This run uses the IHP SG13G2 PDK with a modified .lib file. The gates' delay, capacitance and power values were changed, so the results differ from those of the original IHP SG13G2. The other PDK files (.lef, .gds, wire RC) are unchanged.

`config.mk`:
```
export PLATFORM = ihp-sg13g2
export DESIGN_NAME = seq_divider_flat
export DESIGN_NICKNAME = d
export VERILOG_FILES = /design/src/rtl/seq_divider_if.sv /design/src/rtl/seq_divider.sv /design/src/flat_wrapper.sv
export SDC_FILE = /design/constraint.sdc
export NUM_CORES = 1
export LEC_CHECK = 0
export BUFFER_PORTS_ARGS = -buffer_cell sg13g2_buf_2
export CAP_MARGIN = 10
export CORE_MARGIN = 20
export CORE_UTILIZATION = 55
export CTS_CLUSTER_SIZE = 4
export DETAILED_ROUTE_END_ITERATION = 8
export LIB_FILES = /design/modified/sg13g2_stdcell_typ_1p20V_25C.lib
export PLACE_DENSITY = 0.8
export SLEW_MARGIN = 15
export SYNTH_ARGS = -nofsm -noshare
export SYNTH_HDL_FRONTEND = slang
export SYNTH_SLANG_ARGS = --single-unit
```
`constraint.sdc`:
```
create_clock -name clk -period 2.1 [get_ports clk]
set_input_delay 0.21 -clock clk [delete_from_list [all_inputs] [get_ports clk]]
set_output_delay 0.21 -clock clk [all_outputs]
set_load 0.02 [all_outputs]
```
`src/rtl/seq_divider_if.sv`:
```
// Start/done handshake bundle for the iterative signed divider.
// The master drives the request and operands. The slave returns status and results.
`timescale 1ns/1ps
interface seq_divider_if #(
  parameter int WIDTH = 32
);
  logic                 start;
  logic [2*WIDTH-1:0]   dividend;
  logic [WIDTH-1:0]     divisor;
  logic                 busy;
  logic                 done;
  logic [WIDTH-1:0]     quotient;
  logic [WIDTH-1:0]     remainder;
  logic                 div_by_zero;
  logic                 overflow;

  modport master (
    output start, dividend, divisor,
    input  busy, done, quotient, remainder, div_by_zero, overflow
  );

  modport slave (
    input  start, dividend, divisor,
    output busy, done, quotient, remainder, div_by_zero, overflow
  );
endinterface

```
`src/rtl/seq_divider.sv`:
```
// Restoring signed divider: 2W-bit dividend / W-bit divisor, one bit per clock, done 2W+1 edges after start.
// One operation in flight; start is ignored while busy, and a zero divisor completes on the start edge.
`timescale 1ns/1ps
module seq_divider #(
  parameter int WIDTH = 32
) (
  input  logic         clk,
  input  logic         rst,
  seq_divider_if.slave dif
);
  localparam logic [1:0] IDLE = 2'd0;
  localparam logic [1:0] CALC = 2'd1;
  localparam logic [1:0] FIX  = 2'd2;
  localparam int         CW   = $clog2(2*WIDTH);
  localparam logic [CW-1:0] LAST = CW'(2*WIDTH-1);

  logic [1:0]         state;
  logic [CW-1:0]      cnt;
  logic [2*WIDTH-1:0] dvd;
  logic [WIDTH-1:0]   dsr;
  logic [WIDTH-1:0]   prem;
  logic               sign_q;
  logic               sign_r;

  logic [WIDTH:0]     shifted;
  logic               ge;
  logic [2*WIDTH-1:0] q_full;
  logic [2*WIDTH-1:0] dvd_abs;
  logic [WIDTH-1:0]   dsr_abs;

  // dvd doubles as the dividend shifter and the quotient accumulator:
  // dividend bits leave at the top while quotient bits enter at the bottom.
  always_comb begin
    shifted = {prem, dvd[2*WIDTH-1]};
    ge      = shifted >= {1'b0, dsr};
    q_full  = sign_q ? -dvd : dvd;
    dvd_abs = dif.dividend[2*WIDTH-1] ? -dif.dividend : dif.dividend;
    dsr_abs = dif.divisor[WIDTH-1] ? -dif.divisor : dif.divisor;
  end

  always_ff @(posedge clk) begin
    if (rst) begin
      state           <= IDLE;
      cnt             <= '0;
      dvd             <= '0;
      dsr             <= '0;
      prem            <= '0;
      sign_q          <= 1'b0;
      sign_r          <= 1'b0;
      dif.busy        <= 1'b0;
      dif.done        <= 1'b0;
      dif.quotient    <= '0;
      dif.remainder   <= '0;
      dif.div_by_zero <= 1'b0;
      dif.overflow    <= 1'b0;
    end else begin
      dif.done <= 1'b0;
      case (state)
        IDLE: begin
          if (dif.start) begin
            dif.overflow <= 1'b0;
            if (dif.divisor == '0) begin
              dif.quotient    <= '0;
              dif.remainder   <= '0;
              dif.div_by_zero <= 1'b1;
              dif.done        <= 1'b1;
            end else begin
              dif.div_by_zero <= 1'b0;
              dvd      <= dvd_abs;
              dsr      <= dsr_abs;
              prem     <= '0;
              sign_q   <= dif.dividend[2*WIDTH-1] ^ dif.divisor[WIDTH-1];
              sign_r   <= dif.dividend[2*WIDTH-1];
              cnt      <= '0;
              dif.busy <= 1'b1;
              state    <= CALC;
            end
          end
        end
        CALC: begin
          // prem < |divisor| <= 2^(W-1), so the difference always fits in W bits
          prem <= ge ? (shifted[WIDTH-1:0] - dsr) : shifted[WIDTH-1:0];
          dvd  <= {dvd[2*WIDTH-2:0], ge};
          cnt  <= cnt + 1'b1;
          if (cnt == LAST) state <= FIX;
        end
        FIX: begin
          dif.quotient  <= q_full[WIDTH-1:0];
          dif.remainder <= sign_r ? -prem : prem;
          // representable only if the upper W+1 bits are a pure sign extension
          dif.overflow  <= ~((&q_full[2*WIDTH-1:WIDTH-1]) | ~(|q_full[2*WIDTH-1:WIDTH-1]));
          dif.done      <= 1'b1;
          dif.busy      <= 1'b0;
          state         <= IDLE;
        end
        default: state <= IDLE;
      endcase
    end
  end
endmodule

```
`src/flat_wrapper.sv`:
```
// flat-port wrapper written by rule: the top's interface ports become plain ports
module seq_divider_flat 
#(
  parameter int WIDTH = 32
)
  (clk, rst, dif_start, dif_dividend, dif_divisor, dif_busy, dif_done, dif_quotient, dif_remainder, dif_div_by_zero, dif_overflow);
  seq_divider_if #(.WIDTH(WIDTH)) dif_i ();
  input  logic clk;
  input  logic rst;
  input wire logic [$bits(dif_i.start)-1:0] dif_start;
  input wire logic [$bits(dif_i.dividend)-1:0] dif_dividend;
  input wire logic [$bits(dif_i.divisor)-1:0] dif_divisor;
  output wire logic [$bits(dif_i.busy)-1:0] dif_busy;
  output wire logic [$bits(dif_i.done)-1:0] dif_done;
  output wire logic [$bits(dif_i.quotient)-1:0] dif_quotient;
  output wire logic [$bits(dif_i.remainder)-1:0] dif_remainder;
  output wire logic [$bits(dif_i.div_by_zero)-1:0] dif_div_by_zero;
  output wire logic [$bits(dif_i.overflow)-1:0] dif_overflow;
  assign dif_i.start = dif_start;
  assign dif_i.dividend = dif_dividend;
  assign dif_i.divisor = dif_divisor;
  assign dif_busy = dif_i.busy;
  assign dif_done = dif_i.done;
  assign dif_quotient = dif_i.quotient;
  assign dif_remainder = dif_i.remainder;
  assign dif_div_by_zero = dif_i.div_by_zero;
  assign dif_overflow = dif_i.overflow;
  seq_divider #(.WIDTH(WIDTH)) u_core (.clk(clk), .rst(rst), .dif(dif_i));
endmodule
```
`ihp-sg13g2_excerpts/config.mk`:
```
# Some lines of ihp-sg13g2/config.mk
# The design's config.mk overrides what is set with ?=.
export DONT_USE_CELLS += \
sg13g2_lgcp_1 \
sg13g2_sighold \
sg13g2_slgcp_1 \
sg13g2_dfrbp_2
export MIN_ROUTING_LAYER    ?= Metal2
export MAX_ROUTING_LAYER    ?= Metal5
```
`ihp-sg13g2_excerpts/tech.lef`:
```
# Some lines of ihp-sg13g2/lef/sg13g2_tech.lef
LAYER Metal2
  TYPE ROUTING ;
  DIRECTION VERTICAL ;
  PITCH 0.48 ;
  WIDTH 0.20 ;
END Metal2
LAYER Metal3
  TYPE ROUTING ;
  DIRECTION HORIZONTAL ;
  PITCH 0.42 ;
  WIDTH 0.20 ;
END Metal3
LAYER Metal4
  TYPE ROUTING ;
  DIRECTION VERTICAL ;
  PITCH 0.48 ;
  WIDTH 0.20 ;
END Metal4
LAYER Metal5
  TYPE ROUTING ;
  DIRECTION HORIZONTAL ;
  PITCH 0.42 ;
  WIDTH 0.20 ;
END Metal5
# Some lines of ihp-sg13g2/lef/sg13g2_stdcell.lef
SITE CoreSite
  CLASS CORE ;
  SIZE 0.48 BY 3.78 ;
END CoreSite
```
`ihp-sg13g2_excerpts/setRC.tcl`:
```
# Some lines of ihp-sg13g2/setRC.tcl
# kohm/um and pF/um, for estimates until the routed wires are extracted.
set_layer_rc -layer Metal2 -resistance 2.53519E-03 -capacitance 1.69121E-04
set_layer_rc -layer Metal3 -resistance 1.54329E-03 -capacitance 1.82832E-04
set_layer_rc -layer Metal4 -resistance 6.31424E-04 -capacitance 1.66454E-04
set_layer_rc -layer Metal5 -resistance 6.84051E-04 -capacitance 8.57431E-05
set_wire_rc -signal -resistance 2.07259E-03 -capacitance 1.73072E-04
set_wire_rc -clock -resistance 2.48603E-03 -capacitance 1.44812E-04
```
`ihp-sg13g2_excerpts/modified/cells.lib`:
```
/* modified .lib: these are not the original PDK's values */
/* Excerpt of the modified library that the flow read. Cells: for some kinds of gate, the type with
   the most instances after synthesis (run 1). It also covers part of the worst setup path after
   layout (run 1). Some of that path's arcs have their delay table, with only the index points near
   the path's slews and loads. Where several tables fit an arc's edges, the slowest sets its delay;
   tables that set no delay on this path are left out. The other tables are samples, cut to their
   first index points. Other cells, attributes and tables are omitted. */
/* /design/modified/sg13g2_stdcell_typ_1p20V_25C.lib (modified) */
library (sg13g2_stdcell_typ_1p20V_25C) {
  delay_model : table_lookup;
  capacitive_load_unit (1,pf);
  leakage_power_unit : "1pW";
  time_unit : "1ns";
  voltage_unit : "1V";
  nom_voltage : 1.2;
  power_lut_template (POWER_7x7ds1) {
    variable_1 : input_transition_time;
    variable_2 : total_output_net_capacitance;
  }
  lu_table_template (TIMING_DELAY_7x7ds1) {
    variable_1 : input_net_transition;
    variable_2 : total_output_net_capacitance;
  }
  power_lut_template (passive_POWER_7x1ds1) {
    variable_1 : input_transition_time;
  }
  cell (sg13g2_a21oi_1) {
    area : 9.072;
    cell_leakage_power : 93.8711;
    pin (Y) {
      direction : "output";
      function : "!((A1*A2)+B1)";
    }
    pin (A1) {
      direction : "input";
      capacitance : 0.00415921;
      rise_capacitance : 0.00412057;
      fall_capacitance : 0.00419785;
    }
    pin (A2) {
      direction : "input";
      capacitance : 0.0042083;
      rise_capacitance : 0.00427223;
      fall_capacitance : 0.00414436;
    }
    pin (B1) {
      direction : "input";
      capacitance : 0.00397204;
      rise_capacitance : 0.00406934;
      fall_capacitance : 0.00387475;
    }
  }
  cell (sg13g2_a221oi_1) {
    area : 14.5152;
    pin (Y) {
      direction : "output";
      function : "!((A1*A2)+(B1*B2)+C1)";
      timing () {
        related_pin : "B1";
        timing_sense : negative_unate;
        timing_type : combinational;
        when : "(A1 * !A2 * B2 * !C1)";
        cell_rise (TIMING_DELAY_7x7ds1) {
          index_1 ("0.0966, 0.174");
          index_2 ("0.001, 0.0234, 0.039");
          values ( \
            "0.0989051, 0.26402, 0.375923", \
            "0.114685, 0.285053, 0.397237" \
          );
        }
      }
    }
    pin (A1) {
      direction : "input";
      capacitance : 0.00409384;
      rise_capacitance : 0.00405892;
      fall_capacitance : 0.00412875;
    }
    pin (A2) {
      direction : "input";
      capacitance : 0.00414341;
      rise_capacitance : 0.00421005;
      fall_capacitance : 0.00407678;
    }
    pin (B1) {
      direction : "input";
      capacitance : 0.00403585;
      rise_capacitance : 0.00402437;
      fall_capacitance : 0.00404733;
    }
    pin (B2) {
      direction : "input";
      capacitance : 0.00416841;
      rise_capacitance : 0.00425764;
      fall_capacitance : 0.0040792;
    }
    pin (C1) {
      direction : "input";
      capacitance : 0.00394114;
      rise_capacitance : 0.00404805;
      fall_capacitance : 0.00383423;
    }
  }
  cell (sg13g2_and2_1) {
    area : 9.072;
    cell_leakage_power : 82.566;
    pin (X) {
      direction : "output";
      function : "(A*B)";
      timing () {
        related_pin : "A";
        timing_sense : positive_unate;
        timing_type : combinational;
        cell_rise (TIMING_DELAY_7x7ds1) {
          index_1 ("0.0186, 0.0966");
          index_2 ("0.001, 0.0234, 0.039");
          values ( \
            "0.0576788, 0.117521, 0.155543", \
            "0.0856839, 0.146373, 0.184329" \
          );
        }
      }
    }
    pin (A) {
      direction : "input";
      capacitance : 0.00333075;
      rise_capacitance : 0.00333312;
      fall_capacitance : 0.00332837;
    }
    pin (B) {
      direction : "input";
      capacitance : 0.00332232;
      rise_capacitance : 0.00339224;
      fall_capacitance : 0.00325239;
    }
  }
  cell (sg13g2_buf_1) {
    area : 7.2576;
    cell_leakage_power : 93.7694;
    pin (X) {
      direction : "output";
      function : "A";
      timing () {
        related_pin : "A";
        timing_sense : positive_unate;
        timing_type : combinational;
        cell_rise (TIMING_DELAY_7x7ds1) {
          index_1 ("0.0186, 0.0966, 0.174");
          index_2 ("0.001, 0.0234, 0.039, 0.0648");
          values ( \
            "0.0397607, 0.092252, 0.127113, 0.184655", \
            "0.0663794, 0.119382, 0.1543, 0.211752", \
            "0.0830304, 0.136623, 0.171474, 0.229023" \
          );
        }
      }
    }
    pin (A) {
      direction : "input";
      capacitance : 0.00233129;
      rise_capacitance : 0.00236151;
      fall_capacitance : 0.00230107;
    }
  }
  cell (sg13g2_dfrbpq_1) {
    area : 48.9888;
    cell_leakage_power : 347.151;
    pin (Q) {
      direction : "output";
      function : "IQ";
      timing () {
        related_pin : "CLK";
        timing_sense : non_unate;
        timing_type : rising_edge;
        cell_fall (TIMING_DELAY_7x7ds1) {
          index_1 ("0.0186, 0.0966");
          index_2 ("0.0234, 0.039");
          values ( \
            "0.135927, 0.158425", \
            "0.160454, 0.183042" \
          );
        }
      }
    }
    pin (CLK) {
      direction : "input";
      capacitance : 0.00329592;
      rise_capacitance : 0.00353353;
      fall_capacitance : 0.00301871;
      internal_power () {
        rise_power (passive_POWER_7x1ds1) {
          index_1 ("0.0186, 0.0966");
          values ( \
            "0.0108259, 0.0104473" \
          );
        }
      }
    }
    pin (D) {
      direction : "input";
      capacitance : 0.00168935;
      rise_capacitance : 0.00167734;
      fall_capacitance : 0.00170137;
    }
    pin (RESET_B) {
      direction : "input";
      capacitance : 0.00605313;
      rise_capacitance : 0.00606494;
      fall_capacitance : 0.00604327;
    }
    ff (IQ,IQN) {
      clear : "RESET_B'";
      clocked_on : "CLK";
      next_state : "D";
    }
  }
  cell (sg13g2_inv_1) {
    area : 5.4432;
    cell_leakage_power : 60.4831;
    pin (Y) {
      direction : "output";
      function : "!(A)";
      timing () {
        related_pin : "A";
        timing_sense : negative_unate;
        timing_type : combinational;
        cell_rise (TIMING_DELAY_7x7ds1) {
          index_1 ("0.0186, 0.0966");
          index_2 ("0.001, 0.0234");
          values ( \
            "0.0178913, 0.0738603", \
            "0.0346551, 0.11082" \
          );
        }
      }
    }
    pin (A) {
      direction : "input";
      capacitance : 0.00332624;
      rise_capacitance : 0.00338627;
      fall_capacitance : 0.00326622;
    }
  }
  cell (sg13g2_mux2_1) {
    area : 18.144;
    cell_leakage_power : 135.486;
    pin (X) {
      direction : "output";
      function : "(!S*A0)+(S*A1)";
      timing () {
        related_pin : "A0";
        timing_sense : positive_unate;
        timing_type : combinational;
        cell_rise (TIMING_DELAY_7x7ds1) {
          index_1 ("0.0186, 0.0966, 0.174");
          index_2 ("0.001, 0.0234");
          values ( \
            "0.0404365, 0.076582", \
            "0.0586134, 0.0949291", \
            "0.0709826, 0.107755" \
          );
        }
      }
    }
    pin (A0) {
      direction : "input";
      capacitance : 0.00400399;
      rise_capacitance : 0.00406513;
      fall_capacitance : 0.00394284;
    }
    pin (A1) {
      direction : "input";
      capacitance : 0.00415384;
      rise_capacitance : 0.00421474;
      fall_capacitance : 0.00409294;
    }
    pin (S) {
      direction : "input";
      capacitance : 0.00727245;
      rise_capacitance : 0.00733909;
      fall_capacitance : 0.0072058;
    }
  }
  cell (sg13g2_nand2_1) {
    area : 7.2576;
    cell_leakage_power : 68.2463;
    pin (Y) {
      direction : "output";
      function : "!(A*B)";
      timing () {
        related_pin : "B";
        timing_sense : negative_unate;
        timing_type : combinational;
        cell_fall (TIMING_DELAY_7x7ds1) {
          index_1 ("0.0186, 0.0966");
          index_2 ("0.001, 0.0234");
          values ( \
            "0.0280487, 0.10254", \
            "0.0477555, 0.132048" \
          );
        }
      }
    }
    pin (A) {
      direction : "input";
      capacitance : 0.00427118;
      rise_capacitance : 0.00433291;
      fall_capacitance : 0.00420945;
    }
    pin (B) {
      direction : "input";
      capacitance : 0.00440762;
      rise_capacitance : 0.00458212;
      fall_capacitance : 0.0042331;
    }
  }
  cell (sg13g2_nor2_1) {
    area : 7.2576;
    cell_leakage_power : 46.4372;
    pin (Y) {
      direction : "output";
      function : "!(A+B)";
    }
    pin (A) {
      direction : "input";
      capacitance : 0.00377044;
      rise_capacitance : 0.0037351;
      fall_capacitance : 0.00380578;
    }
    pin (B) {
      direction : "input";
      capacitance : 0.00361963;
      rise_capacitance : 0.00371103;
      fall_capacitance : 0.00352822;
    }
  }
  cell (sg13g2_nor3_1) {
    area : 9.072;
    pin (Y) {
      direction : "output";
      function : "!(A+B+C)";
      timing () {
        related_pin : "B";
        timing_sense : negative_unate;
        timing_type : combinational;
        cell_fall (TIMING_DELAY_7x7ds1) {
          index_1 ("0.0966, 0.174, 0.3294");
          index_2 ("0.001, 0.0234, 0.039");
          values ( \
            "0.031097, 0.0691124, 0.0891643", \
            "0.0399762, 0.0888748, 0.112361", \
            "0.0517859, 0.118641, 0.148617" \
          );
        }
      }
    }
    pin (A) {
      direction : "input";
      capacitance : 0.00373362;
      rise_capacitance : 0.00368296;
      fall_capacitance : 0.00378426;
    }
    pin (B) {
      direction : "input";
      capacitance : 0.0037476;
      rise_capacitance : 0.00373569;
      fall_capacitance : 0.00375953;
    }
    pin (C) {
      direction : "input";
      capacitance : 0.00359446;
      rise_capacitance : 0.00369046;
      fall_capacitance : 0.00349846;
    }
  }
  cell (sg13g2_o21ai_1) {
    area : 9.072;
    cell_leakage_power : 100.046;
    pin (Y) {
      direction : "output";
      function : "!((A1+A2)*B1)";
      timing () {
        related_pin : "A1";
        timing_sense : negative_unate;
        timing_type : combinational;
        cell_fall (TIMING_DELAY_7x7ds1) {
          index_1 ("0.0966, 0.174");
          index_2 ("0.001, 0.0234, 0.039");
          values ( \
            "0.0571055, 0.137713, 0.188553", \
            "0.0701111, 0.160912, 0.213761" \
          );
        }
      }
      internal_power () {
        related_pin : "B1";
        rise_power (POWER_7x7ds1) {
          index_1 ("0.0186, 0.0966, 0.174");
          index_2 ("0.001, 0.0234, 0.039");
          values ( \
            "0.00224398, 0.00292447, 0.00291437", \
            "0.00204077, 0.00261173, 0.00266336", \
            "0.00223724, 0.00242005, 0.00260073" \
          );
        }
      }
    }
    pin (A1) {
      direction : "input";
      capacitance : 0.00374242;
      rise_capacitance : 0.00384524;
      fall_capacitance : 0.0036396;
    }
    pin (A2) {
      direction : "input";
      capacitance : 0.00370807;
      rise_capacitance : 0.00391557;
      fall_capacitance : 0.00350056;
    }
    pin (B1) {
      direction : "input";
      capacitance : 0.00356269;
      rise_capacitance : 0.00366258;
      fall_capacitance : 0.0034628;
    }
  }
  cell (sg13g2_or2_1) {
    area : 9.072;
    cell_leakage_power : 66.6391;
    pin (X) {
      direction : "output";
      function : "(A+B)";
      timing () {
        related_pin : "A";
        timing_sense : positive_unate;
        timing_type : combinational;
        cell_rise (TIMING_DELAY_7x7ds1) {
          index_1 ("0.0186, 0.0966, 0.174");
          index_2 ("0.001, 0.0234, 0.039");
          values ( \
            "0.0349474, 0.0758514, 0.10278", \
            "0.0579888, 0.0992174, 0.126179", \
            "0.0728481, 0.114616, 0.141552" \
          );
        }
      }
    }
    pin (A) {
      direction : "input";
      capacitance : 0.00328344;
      rise_capacitance : 0.00327087;
      fall_capacitance : 0.00329599;
    }
    pin (B) {
      direction : "input";
      capacitance : 0.00305517;
      rise_capacitance : 0.00312412;
      fall_capacitance : 0.00298621;
    }
  }
  cell (sg13g2_tiehi) {
    area : 7.2576;
    cell_leakage_power : 43.5496;
    pin (L_HI) {
      direction : "output";
      function : "1";
    }
  }
  cell (sg13g2_xnor2_1) {
    area : 14.5152;
    cell_leakage_power : 142.18;
    pin (Y) {
      direction : "output";
      function : "!(A^B)";
      timing () {
        related_pin : "B";
        timing_sense : non_unate;
        timing_type : combinational;
        cell_rise (TIMING_DELAY_7x7ds1) {
          index_1 ("0.0186, 0.0966");
          index_2 ("0.001, 0.0234");
          values ( \
            "0.0254556, 0.0973134", \
            "0.0407371, 0.11676" \
          );
        }
      }
      internal_power () {
        related_pin : "B";
        rise_power (POWER_7x7ds1) {
          index_1 ("0.0186, 0.0966, 0.174");
          index_2 ("0.001, 0.0234, 0.039");
          values ( \
            "0.0124093, 0.0123577, 0.0120762", \
            "0.0118833, 0.0121292, 0.0120694", \
            "0.011892, 0.0121509, 0.0120651" \
          );
        }
      }
    }
    pin (A) {
      direction : "input";
      capacitance : 0.00556557;
      rise_capacitance : 0.00559843;
      fall_capacitance : 0.00553271;
    }
    pin (B) {
      direction : "input";
      capacitance : 0.00503743;
      rise_capacitance : 0.00505851;
      fall_capacitance : 0.00501634;
    }
  }
}
```
# results with the modified .lib
# The excerpt's cells in the synthesized netlist (run 1)
[synth_cells_by_type]
columns = ["lib_cell", "count", "total_area_um2"]
rows = [
  ["nand2_1", 241, 1749.1],
  ["nor2_1", 227, 1647.5],
  ["o21ai_1", 212, 1923.3],
  ["buf_1", 210, 1524.1],
  ["dfrbpq_1", 206, 10091.7],
  ["xnor2_1", 125, 1814.4],
  ["a21oi_1", 114, 1034.2],
  ["nor3_1", 83, 753.0],
  ["inv_1", 64, 348.4],
  ["or2_1", 32, 290.3],
  ["a221oi_1", 22, 319.3],
  ["and2_1", 20, 181.4],
  ["mux2_1", 6, 108.9],
  ["tiehi", 1, 7.3],
  ["types not in the excerpt (22)", 477, 5443.8],
  ["total", 2040, 27236.6],
]

# Cell delays on the worst setup path of the routed design (run 1)
# With extracted wires. A load is pins plus wire; the timer also models wire resistance, so a delay can differ from the table's value at that load.
[layout_path_start]
path_kind = "flip-flop to flip-flop"
launch_clk_at_ns = 0.2517
[layout_arcs]
columns = ["lib_cell", "pins", "edge_in_out", "wire_delay_in_ns", "in_slew_ns", "load_cap_pF", "arc_delay_ns"]
rows = [
  ["dfrbpq_1", "CLK -> Q", "rise -> fall", 0.0000, 0.0180, 0.0239, 0.1360],
  ["nand2b_2", "A_N -> Y", "fall -> fall", 0.0009, 0.0515, 0.0193, 0.1134],
  ["a221oi_1", "B2 -> Y", "fall -> rise", 0.0003, 0.0577, 0.0119, 0.1779],
  ["o21ai_1", "A1 -> Y", "rise -> fall", 0.0001, 0.1696, 0.0188, 0.1406],
  ["a221oi_1", "B1 -> Y", "fall -> rise", 0.0004, 0.1082, 0.0089, 0.1597],
  ["o21ai_1", "A2 -> Y", "rise -> fall", 0.0001, 0.1411, 0.0228, 0.1415],
  ["a221oi_1", "A1 -> Y", "fall -> rise", 0.0010, 0.1178, 0.0088, 0.1714],
  ["o21ai_1", "A1 -> Y", "rise -> fall", 0.0001, 0.1408, 0.0147, 0.1174],
  ["nor4_2", "B -> Y", "fall -> rise", 0.0002, 0.0872, 0.0226, 0.1449],
  ["buf_2", "A -> X", "rise -> rise", 0.0004, 0.1356, 0.0476, 0.1422],
  ["buf_1", "A -> X", "rise -> rise", 0.0018, 0.0834, 0.0389, 0.1488],
  ["nor3_1", "B -> Y", "rise -> fall", 0.0012, 0.1309, 0.0055, 0.0436],
  ["xnor2_1", "B -> Y", "fall -> rise", 0.0000, 0.0291, 0.0099, 0.0561],
  ["nand2_1", "B -> Y", "rise -> fall", 0.0002, 0.0615, 0.0091, 0.0677],
  ["a21oi_1", "A2 -> Y", "fall -> rise", 0.0001, 0.0650, 0.0028, 0.0670],
]
[layout_capture]
arrival_ns = 2.0866
t_required_ns = 2.2660
slack_ns = 0.1794

# results with the modified .lib
==> metrics.csv, run 1 <==
metric;value;unit
largest cells by area after synthesis;dfrbpq_1, o21ai_1, xnor2_1, nand2_1, nor2_1;
Chip Height;263;µm
Detail Placement HPWL;47.8;mm
critical path arrival;2090;ps
Clock Sinks;206;
Crit path required time;2270;ps
Syn-to-layout area delta;18.7;%
maximum clock path buffer count;3;
drt first-iter violations;1189;
initial antenna violation count;0;
CTS tree;built;
first-pass GRT wire length;94.8;mm
post-route cell area;32300;µm²
syn_area_per_cell;13.4;µm²
mux cell area share after synthesis;0.00400;
drt first pass iters;5;
crit path time final;1920;ps
FF-to-FF Start;u_core.dvd[63];
max-fanout violation count;0;
post-route ant nets;0;
Setup crit start;u_core.dvd[63];
Seq/Total Area, Yosys;0.371;
CTS Hold Buffers Added;0;
max-slew violation count;0;
YS warnings;1;
Layout Skew;10.3;ps
hold_ws;118;ps
Worst R2R Path Depth;14;
CORE AREA;48700;µm²
Synth area leader;dfrbpq_1;
Die Span X;263;µm
final setup margin;179;ps
Overall Global Routing Usage;0.114;
worst skew pair latency;260;ps
worst slew pin tran;303;ps
cts bufs inserted;61;
Via density;6.15;
Seq cells post-synth;206;
# Max-Cap Violations;0;
DR DRC count;0;
Worst-path clk slew;20;ps
worst vdd ir;15.4;mV
H-tree Lvls;3;
Synth cell types;36;
setup TNS;0;ps
post-cts gate resize count;0;
post-place setup slack;72.0;ps
largest net degree at the start of global routing;9;
Synth Cell Area;27200;µm²
IO Port Bufs;166;
setup bufs post-CTS;0;
Max Fclk;521;MHz
post-synthesis xor/xnor area fraction;0.110;
wirelength, routed;60.8;mm
startpoint types;flip-flop;
Post-Syn Instances;2040;
fin crit share;0.915;
Initial Util;0.559;
Final Setup Violations;0;
total global routing overflow;0;
I/O pin total;167;
Crit Path Max Fanout;7;
DR vias;14800;
clk root buf;buf_8;
top-area cell type share of the netlist area;0.371;
path category of the worst min-delay check;input pin to flip-flop;
Well Taps;0;
Worst R2R Setup Slack;180;ps
Leakage;920;nW
RSZ-0062 raised after global routing;false;
row count;58;
pwr dens;461;nW/µm²
fin nets;2494;
share of layout cells above drive strength 1;0.110;
number of global-route vias before repair;14400;
crit path to;u_core.prem[5];
Avg WL per Cell;25.4;µm
final hold violation count;0;
Die ar.;68900;µm²
RR Endpoint;u_core.prem[5];
Post-DP Area;29600;µm²
RePlAce Congestion;0.536;
slew margin rel.;0.879;
Crit. End Element;flip-flop;
outcome;completed;
post-synthesis compound-gate area fraction;0.155;
post-synthesis simple-gate area fraction;0.271;
ANT cells;0;
worst setup path category;flip-flop to flip-flop;
largest family of logic cells by synthesized area;simple AND/OR/NAND/NOR gates;
-- registers in the layout, summed over array words and instances, names as in the netlist --
register / flops
u_core.cnt: 6
u_core.dif.busy: 1
u_core.dif.div_by_zero: 1
u_core.dif.done: 1
u_core.dif.overflow: 1
u_core.dif.quotient: 32
u_core.dif.remainder: 32
u_core.dsr: 32
u_core.dvd: 64
u_core.prem: 32
u_core.sign_q: 1
u_core.sign_r: 1
u_core.state: 2
-- cells in the final DEF (no fill, tap or decap), types with 3 or more instances in the layout --
cell type / count
buf_8: 14
mux2_1: 6
xnor2_1: 125
buf_4: 3
inv_1: 64
a22oi_1: 80
buf_2: 180
buf_1: 156
nor2b_1: 37
a21o_1: 5
nor2_1: 227
xor2_1: 81
a21oi_1: 114
a221oi_1: 22
tiehi: 206
nor4_1: 18
nand2_1: 241
or3_1: 17
dfrbpq_1: 206
buf_16: 56
nor3_1: 83
and4_1: 5
nand4_1: 24
nand3b_1: 7
nand3_1: 62
nor4_2: 4
nand2b_1: 60
and3_1: 10
o21ai_1: 212
and2_1: 20
or2_1: 32
or4_1: 15
-- where the power goes --
group          internal (mW)  switching [mW]  total, mW
Combinational           1.48            1.85       3.33
Sequential              5.51           0.260       5.77
Clock                   4.12            1.67       5.79
Total                   11.1            3.78       14.9
-- routing by layer --
layer / up-vias / GRT usage / wire, µm
Metal5: - / 0 / 46
Metal4: 4 / 0.00610 / 4000
Metal3: 611 / 0.171 / 25500
Metal2: 6679 / 0.293 / 31300
Metal1: 7461 / - / -
-- per-stage QoR --
stage	utilization	power, mW	cells
6_report	0.663	14.9	2398
3_5_place_dp	0.607	9.04	2332
3_3_place_gp	0.607	8.96	2332
4_1_cts	0.663	14.9	2398
5_1_grt	0.663	15.4	2398
2_1_floorplan	-	8.48	2245
-- final cells by class --
class / count / area (µm²)
Clock buffer: 65 / 2750
Fill cell: 2455 / 16400
Inverter: 65 / 356
Multi-Input combinational cell: 1511 / 14700
Clock inverter: 1 / 7.26
Sequential cell: 206 / 10100
Timing Repair Buffer: 344 / 2930
Tie cell: 206 / 1500
-- critical path: stages (launching register included) --
cell	delay [ps]
dfrbpq_1	140
nand2b_2	110
a221oi_1	180
o21ai_1	140
a221oi_1	160
o21ai_1	140
a221oi_1	170
o21ai_1	120
nor4_2	140
buf_2	140
buf_1	150
nor3_1	40
xnor2_1	60
nand2_1	70
a21oi_1	70
-- worst min path at each step --
stage | depth (start not counted) | end | slack [ps] | startpoint
final | 3 | u_core.dsr[24] | 120 | dif_divisor[24]
after global routing | 3 | u_core.dsr[24] | 90 | dif_divisor[24]
after CTS | 3 | u_core.dsr[24] | 90 | dif_divisor[24]
after detailed placement | 2 | u_core.dif.remainder[30] | 190 | u_core.dif.remainder[30]
after global placement | 2 | u_core.dif.remainder[25] | 190 | u_core.dif.remainder[25]
after floorplan | 2 | u_core.state[1] | 190 | u_core.cnt[5]
-- cell families after synthesis --
| family | count (synthesis) |
|---|---|
| mux | 6 |
| compound gates | 434 |
| xor+xnor | 206 |
| flops | 206 |
| other cells | 1 |
| buf+inv | 322 |
| simple gates | 865 |
-- cells in the mapped netlist --
cell,number
a21oi_2,1
nand2_1,241
xor2_1,81
or3_1,17
nand2b_1,60
nand2b_2,1
nor2_1,227
dfrbpq_1,206
tiehi,1
a221oi_1,22
nor4_1,18
buf_4,12
a22oi_1,80
nand4_1,24
and3_1,10
and4_1,5
nor2_2,1
or2_1,32
xnor2_1,125
inv_2,1
inv_1,64
nor2b_1,37
o21ai_1,212
nand3b_1,7
nor4_2,4
nor3_2,1
nor3_1,83
buf_1,210
and2_1,20
a21oi_1,114
mux2_1,6
or4_1,15
a21o_1,5
nand3_1,62
buf_2,30
buf_8,5
Note: power is estimated with default switching activity, not from simulation.
==> run 2, diff against run 1 <==
ABC_AREA = 1   (was default)
clock period = 2.2 ns   (was 2.1 ns; I/O delays follow)
# results with the modified .lib
==> run 2 against run 1 <==
Final cell count up 18%. Clock power down 4.3%. Critical path type unchanged. Hold slack worse by 12 ps. Power down 1.7%. Synthesized area up 4.7%. Non-clock buffer count up 48.
==> metrics.csv, run 2 <==
metric;value;unit;change
outcome;completed;;
largest cells by area after synthesis;dfrbpq_1, nor2_1, a21oi_1, nor3_1, inv_1;;
Avg WL per Cell;22.6;µm;-11%
cell internal pwr;10.8;mW;-2.9%
crit-path max cell delay;140;ps;-40 ps
RePlAce Congestion;0.518;;-3.3%
Synth cell types;36;;unchanged
ANT cells;0;;unchanged
Leakage;897;nW;-2.5%
cell with the most instances after synthesis;nor2_1;;
Initial Util;0.562;;+0.00287
Metal3 wire length;26.8;mm;+5.2%
CTS Hold Buffers Added;0;;unchanged
Final Setup Violations;0;;unchanged
Crit Path Max Fanout;6;;-1
startpoint types;flip-flop;;
Synth area leader;dfrbpq_1;;
Seq pwr share;0.387;;about the same
number of global-route vias before repair;15600;;+8.9%
Worst-path clk slew;20;ps;about the same
first-pass GRT wire length;100;mm;+5.6%
Top reg by flops;u_core.dvd;;
DR DRC count;0;;unchanged
drt first pass iters;5;;unchanged
CTS tree;built;;
ys flop type;dfrbpq_1;;
I/O pin total;167;;unchanged
Worst R2R Path Depth;34;;+20
commonest non-fill, non-tap cell in the layout;nor2_1;;
CORE AREA;50700;µm²;+4.1%
top-area cell type share of the netlist area;0.354;;-0.0166
total global routing overflow;0;;unchanged
row count;59;;+1.7%
max-fanout violation count;0;;unchanged
Die Span X;268;µm;+2.0%
path category of the worst min-delay check;input pin to flip-flop;;
Layout Skew;8.66;ps;-1.67 ps
post-route ant nets;0;;unchanged
maximum clock path buffer count;3;;unchanged
DR WL Metal4;3.58;mm;-10%
commonest cells after routing, fill and taps aside;nor2_1, a21oi_1, inv_1;;
Sw Pwr;3.85;mW;+1.9%
WHS Path Cells;2;;-1
Placed Cells;2735;;+17%
IO Port Bufs;166;;unchanged
H-tree Lvls;3;;unchanged
initial antenna violation count;0;;unchanged
Syn-to-layout area delta;21.5;%;
Comb power frac;0.234;;+0.011
Overall Global Routing Usage;0.113;;-0.000744
Clock Sinks;206;;unchanged
Seq/Total Area, Yosys;0.354;;-0.0166
fin nets;2916;;+17%
crit path time final;2150;ps;+225 ps
drt first-iter violations;893;;-25%
Core Util, Final;0.683;;+0.0195
fin crit share;0.975;;+0.0607
largest net degree at the start of global routing;9;;unchanged
share of layout cells above drive strength 1;0.139;;+0.0293
most used cell, CP;buf_1;;
Max Fclk;466;MHz;-10%
post-route non-filler standard cell count;2820;;+18%
RSZ-0062 raised after global routing;true;;
clk root buf;buf_8;;
wl on Metal2;33.4;mm;+6.8%
critical path arrival;2320;ps;+230 ps
Slowest-stage cell, CP;dfrbpq_2;;
Chip Height;268;µm;+2.0%
wirelength, routed;63.8;mm;+4.9%
Crit. End Element;flip-flop;;
Crit path required time;2370;ps;+100 ps
syn_area_per_cell;12.1;µm²;-9.2%
sw frac;0.263;;+0.00921
pwr dens;423;nW/µm²;-8.3%
# Max-Cap Violations;0;;unchanged
worst vdd ir;7.87;mV;-49%
Detail Placement HPWL;50.7;mm;+6.0%
Die ar.;71700;µm²;+4.0%
Seq cells post-synth;206;;unchanged
worst skew pair latency;250;ps;about the same
Synth Cell Area;28500;µm²;+4.7%
Via density;5.70;;-7.3%
clock network power share;0.378;;-0.011
Post-Syn Instances;2351;;+15%
most instantiated cells after synthesis;nor2_1, a21oi_1, inv_1, nor3_1, dfrbpq_1;;
slew margin rel.;0.906;;+0.0264
cts bufs inserted;61;;unchanged
YS warnings;1;;unchanged
worst slew pin tran;237;ps;-66.2 ps
max reg flops;64;;unchanged
worst setup path category;flip-flop to flip-flop;;
Well Taps;0;;unchanged
max-slew violation count;0;;unchanged
DR vias;16100;;+9.0%
final hold violation count;0;;unchanged
-- run 2: cell type report --
class,instances,area [µm²]
Multi-Input combinational cell,1679,15400
Timing Repair Buffer,392,3450
Clock buffer,65,2750
Tie cell,206,1500
Inverter,271,1490
Fill cell,2594,16100
Clock inverter,1,7.26
Sequential cell,206,10100
-- run 2: cells by family (layout without fill, tap and decap cells) --
group                     count (synthesis)  in the layout  share of synthesized area
and+or+nand+nor                        1192           1192                      0.349
buffers and inverters                   465            729                      0.113
AOI/OAI and AO/OA                       364            364                      0.121
DFF                                     206            206                      0.354
xor gates and xnor gates                123            123                     0.0626
other                                     1            206                   0.000255
-- run 2: critical path, delay by kind of cell, from the launching register on --
family	cells	cell delay (ps)
AND/OR/NAND/NOR	20	1150
buffers and inverters	11	600
flip-flops	1	140
AO/OA/AOI/OAI	3	190
-- run 2: path summary, 6_finish.rpt --
check / start / to / slack, ps
worst min register to register: u_core.dif.div_by_zero / u_core.dif.div_by_zero / 190
worst max register to register: u_core.prem[1] / u_core.dif.remainder[23] / 50
worst min-delay path: rst / u_core.dvd[2] / 110
worst max-delay path: u_core.prem[1] / u_core.dif.remainder[23] / 50
-- run 2: power by group through the flow --
stage / Sequential, mW / Combinational, mW / Clock [mW]
2_1_floorplan: 5.57 / 2.61 / 0
3_3_place_gp: 5.68 / 3.08 / 0
3_5_place_dp: 5.69 / 3.17 / 0
4_1_cts: 5.67 / 3.19 / 5.56
5_1_grt: 5.70 / 3.75 / 5.72
6_report: 5.67 / 3.43 / 5.54
-- run 2: metal layers --
layer | track usage | part of all wire | vias to the layer above
Metal1 | - | - | 8382
Metal4 | 0.00687 | 0.056 | 6
Metal5 | 0 | 0.00042 | -
Metal3 | 0.172 | 0.42 | 566
Metal2 | 0.287 | 0.52 | 7133
-- run 2: through the flow --
step / total power [mW] / TNS [ps] / hold slack, ps / setup slack [ps] / cell area [µm²]
4_1_cts: 14.4 / 0 / 91.4 / 6.33 / 34300
2_1_floorplan: 8.17 / 0 / 179 / 210 / 30000
3_5_place_dp: 8.86 / -2610 / 188 / -80.1 / 31600
3_3_place_gp: 8.76 / 0 / 186 / 22.0 / 31600
6_report: 14.6 / 0 / 107 / 54.3 / 34700
5_1_grt: 15.2 / -411 / 88.9 / -133 / 34700
-- run 2: what timing repair did --
action,4_1_cts,5_1_grt
endpoints found under the setup margin,0,42
setup buffers,0,19
resized for setup,0,33
==> run 3, diff against run 2 <==
CORE_UTILIZATION = 60   (was 55)
PLACE_DENSITY = 0.86   (was 0.8)
# results with the modified .lib
==> run 3 against run 2 <==
The run now ends with setup timing unresolved. Power grew 1.2%. Sequential share of layout area is 0.37 points lower. Clock skew is 0.66 ps higher. Hold slack improved by 12 ps. Fmax down 6.4%. First-iteration DRC count rose by 30%. Flip-flop and latch count is the same. Wire length up 6.6%. Worst setup slack lost 150 ps. Cell area grew 1.3%. Clock-buffer cell count stayed put. Critical endpoint is now u_core.dif.quotient[11].
==> metrics.csv, run 3 (synthesis gave the netlist of run 2 again) <==
metric;value;unit;change
outcome;complete, but fails checks;;
failing checks;setup timing;;
drt first-iter violations;1157;;+30%
Die ar.;66600;µm²;-7.1%
clock network power share;0.377;;about the same
Chip Height;258;µm;-3.6%
CORE AREA;46000;µm²;-9.3%
Seq pwr share;0.384;;-0.003
Avg WL per Cell;23.6;µm;+4.5%
worst skew pair latency;250;ps;about the same
commonest non-fill, non-tap cell in the layout;nor2_1;;
Final Setup Violations;2;;+2
IO Port Bufs;166;;unchanged
critical path arrival;2470;ps;+150 ps
clk root buf;buf_8;;
DR DRC count;0;;unchanged
path category of the worst min-delay check;input pin to flip-flop;;
Top Metal Used;Metal5;;
total global routing overflow;0;;unchanged
Worst R2R Setup Slack;-90;ps;-150 ps
Detail Placement HPWL;50.1;mm;-1.0%
Well Taps;0;;unchanged
maximum clock path buffer count;3;;unchanged
Die Span X;258;µm;-3.6%
Clock Sinks;206;;unchanged
CTS Hold Buffers Added;0;;unchanged
number of global-route vias before repair;15700;;+0.39%
I/O pin total;167;;unchanged
# Max-Cap Violations;0;;unchanged
RR Endpoint;u_core.dif.quotient[11];;
wl on Metal2;34.8;mm;+4.3%
commonest cells after routing, fill and taps aside;nor2_1, a21oi_1, inv_1;;
final hold violation count;0;;unchanged
Crit path required time;2380;ps;about the same
cell internal pwr;10.8;mW;+0.21%
Sw Pwr;4.00;mW;+3.9%
max-slew violation count;0;;unchanged
startpoint types;flip-flop;;
worst setup path category;flip-flop to flip-flop;;
Worst R2R Path Depth;35;;+2.9%
Hold Startpoint;rst;;
post-place setup slack;-113;ps;-33.1 ps
max reg flops;64;;unchanged
Hold EP;u_core.dif.quotient[7];;
Syn-to-layout area delta;23.2;%;
worst vdd ir;14.3;mV;+81%
Metal3 wire length;27.3;mm;+1.8%
fin crit share;1.04;;+0.0666
H-tree Lvls;3;;unchanged
first-pass GRT wire length;100;mm;+0.27%
most used cell, CP;buf_1;;
Top reg by flops;u_core.dvd;;
fin nets;2973;;+2.0%
crit-path max cell delay;150;ps;about the same
Via density;5.91;;+3.7%
share of layout cells above drive strength 1;0.139;;+0.000374
Crit Path Max Fanout;3;;-3
wirelength, routed;68.0;mm;+6.6%
slew margin rel.;0.888;;-0.0174
RePlAce Congestion;0.522;;+0.71%
DR vias;17000;;+5.8%
crit path time final;2290;ps;+147 ps
final setup margin;-92.2;ps;-147 ps
Layout Skew;9.32;ps;+0.656 ps
Comb power frac;0.239;;+0.005
initial antenna violation count;0;;unchanged
cts bufs inserted;61;;unchanged
Overall Global Routing Usage;0.124;;+0.0110
drt first pass iters;5;;unchanged
WHS Path Cells;2;;unchanged
Max Fclk;436;MHz;-6.4%
Worst-path clk slew;20;ps;about the same
Leakage;687;nW;-23%
largest net degree at the start of global routing;9;;unchanged
Core Util, Final;0.763;;+0.0801
Initial Util;0.619;;+0.0575
post-route ant nets;0;;unchanged
DR WL Metal4;5.81;mm;+62%
ANT cells;0;;unchanged
worst slew pin tran;280;ps;+43.7 ps
Final Power;14.8;mW;+1.2%
CTS tree;built;;
max-fanout violation count;0;;unchanged
row count;56;;-5.1%
FF-to-FF Start;u_core.dvd[10];;
sw frac;0.270;;+0.00708
pwr dens;422;nW/µm²;-0.16%
Slowest-stage cell, CP;nand3_1;;
RSZ-0062 raised after global routing;true;;
Crit. End Element;flip-flop;;
==> run 3: changes by cell type in the layout (fill, tap and decap cells not counted), moves of 4 or more <==
cell	before	now
nand2_2	24	29
nand2_1	69	64
buf_1	170	241
buf_2	199	190
nor3_1	204	198
nor3_2	22	28
buf_4	15	11
==> run 3: timing repair <==
item,CTS,global route
endpoints found under the setup margin,2,37
pin swaps,0,23
setup buffers,0,80
gates resized for setup,2,59
==> run 3: how the worst max path moves through the flow <==
stage                   start                        to  slack, ps  cells past startpoint
6_report       u_core.dvd[10]   u_core.dif.quotient[11]        -90                     35
3_5_place_dp   dif_divisor[0]           u_core.prem[10]       -110                     27
4_1_cts        u_core.prem[1]  u_core.dif.remainder[31]          6                     35
3_3_place_gp   dif_divisor[0]             u_core.dvd[6]         60                     26
5_1_grt        u_core.dvd[10]   u_core.dif.quotient[11]       -230                     35
2_1_floorplan  dif_divisor[1]            u_core.dvd[43]        210                     27
==> run 3: power by group through the flow <==
stage	Clock, mW	Sequential [mW]	Combinational [mW]
2_1_floorplan	0	5.57	2.61
3_3_place_gp	0	5.69	3.07
3_5_place_dp	0	5.70	3.17
4_1_cts	5.56	5.67	3.21
5_1_grt	5.75	5.71	3.85
6_report	5.58	5.69	3.54
==> run 3: layer usage <==
layer	global-route usage	vias to the layer above
Metal1	-	8491
Metal2	0.326	7588
Metal3	0.184	923
Metal4	0.00249	12
Metal5	0	-
==> run 3: layout make-up <==
cell class	instances	area (µm²)
clock inverter	1	7.26
fill	2003	10900
inverter	271	1500
tie	206	1500
multi-input combinational	1679	15500
timing repair buffer	449	3800
clock buffer	65	2750
sequential	206	10100
==> run 3: critical path: cells and delay by family, from the launching register on <==
kind / cells / cell delay [ps]
flip-flops: 1 / 120
AND/OR/NAND/NOR: 5 / 390
buffers and inverters: 29 / 1630
AO/OA/AOI/OAI: 1 / 70
==> run 3: stage by stage <==
step | std cells | hold slack (ps) | TNS [ps] | instance area [µm²]
after floorplan | 2556 | 179 | 0 | 30000
after global placement | 2730 | 185 | 0 | 31500
after detailed placement | 2731 | 193 | -2310 | 31500
after CTS | 2797 | 91.6 | 0 | 34200
after global routing | 2877 | 89.8 | -789 | 35100
final | 2877 | 118 | -92.4 | 35100
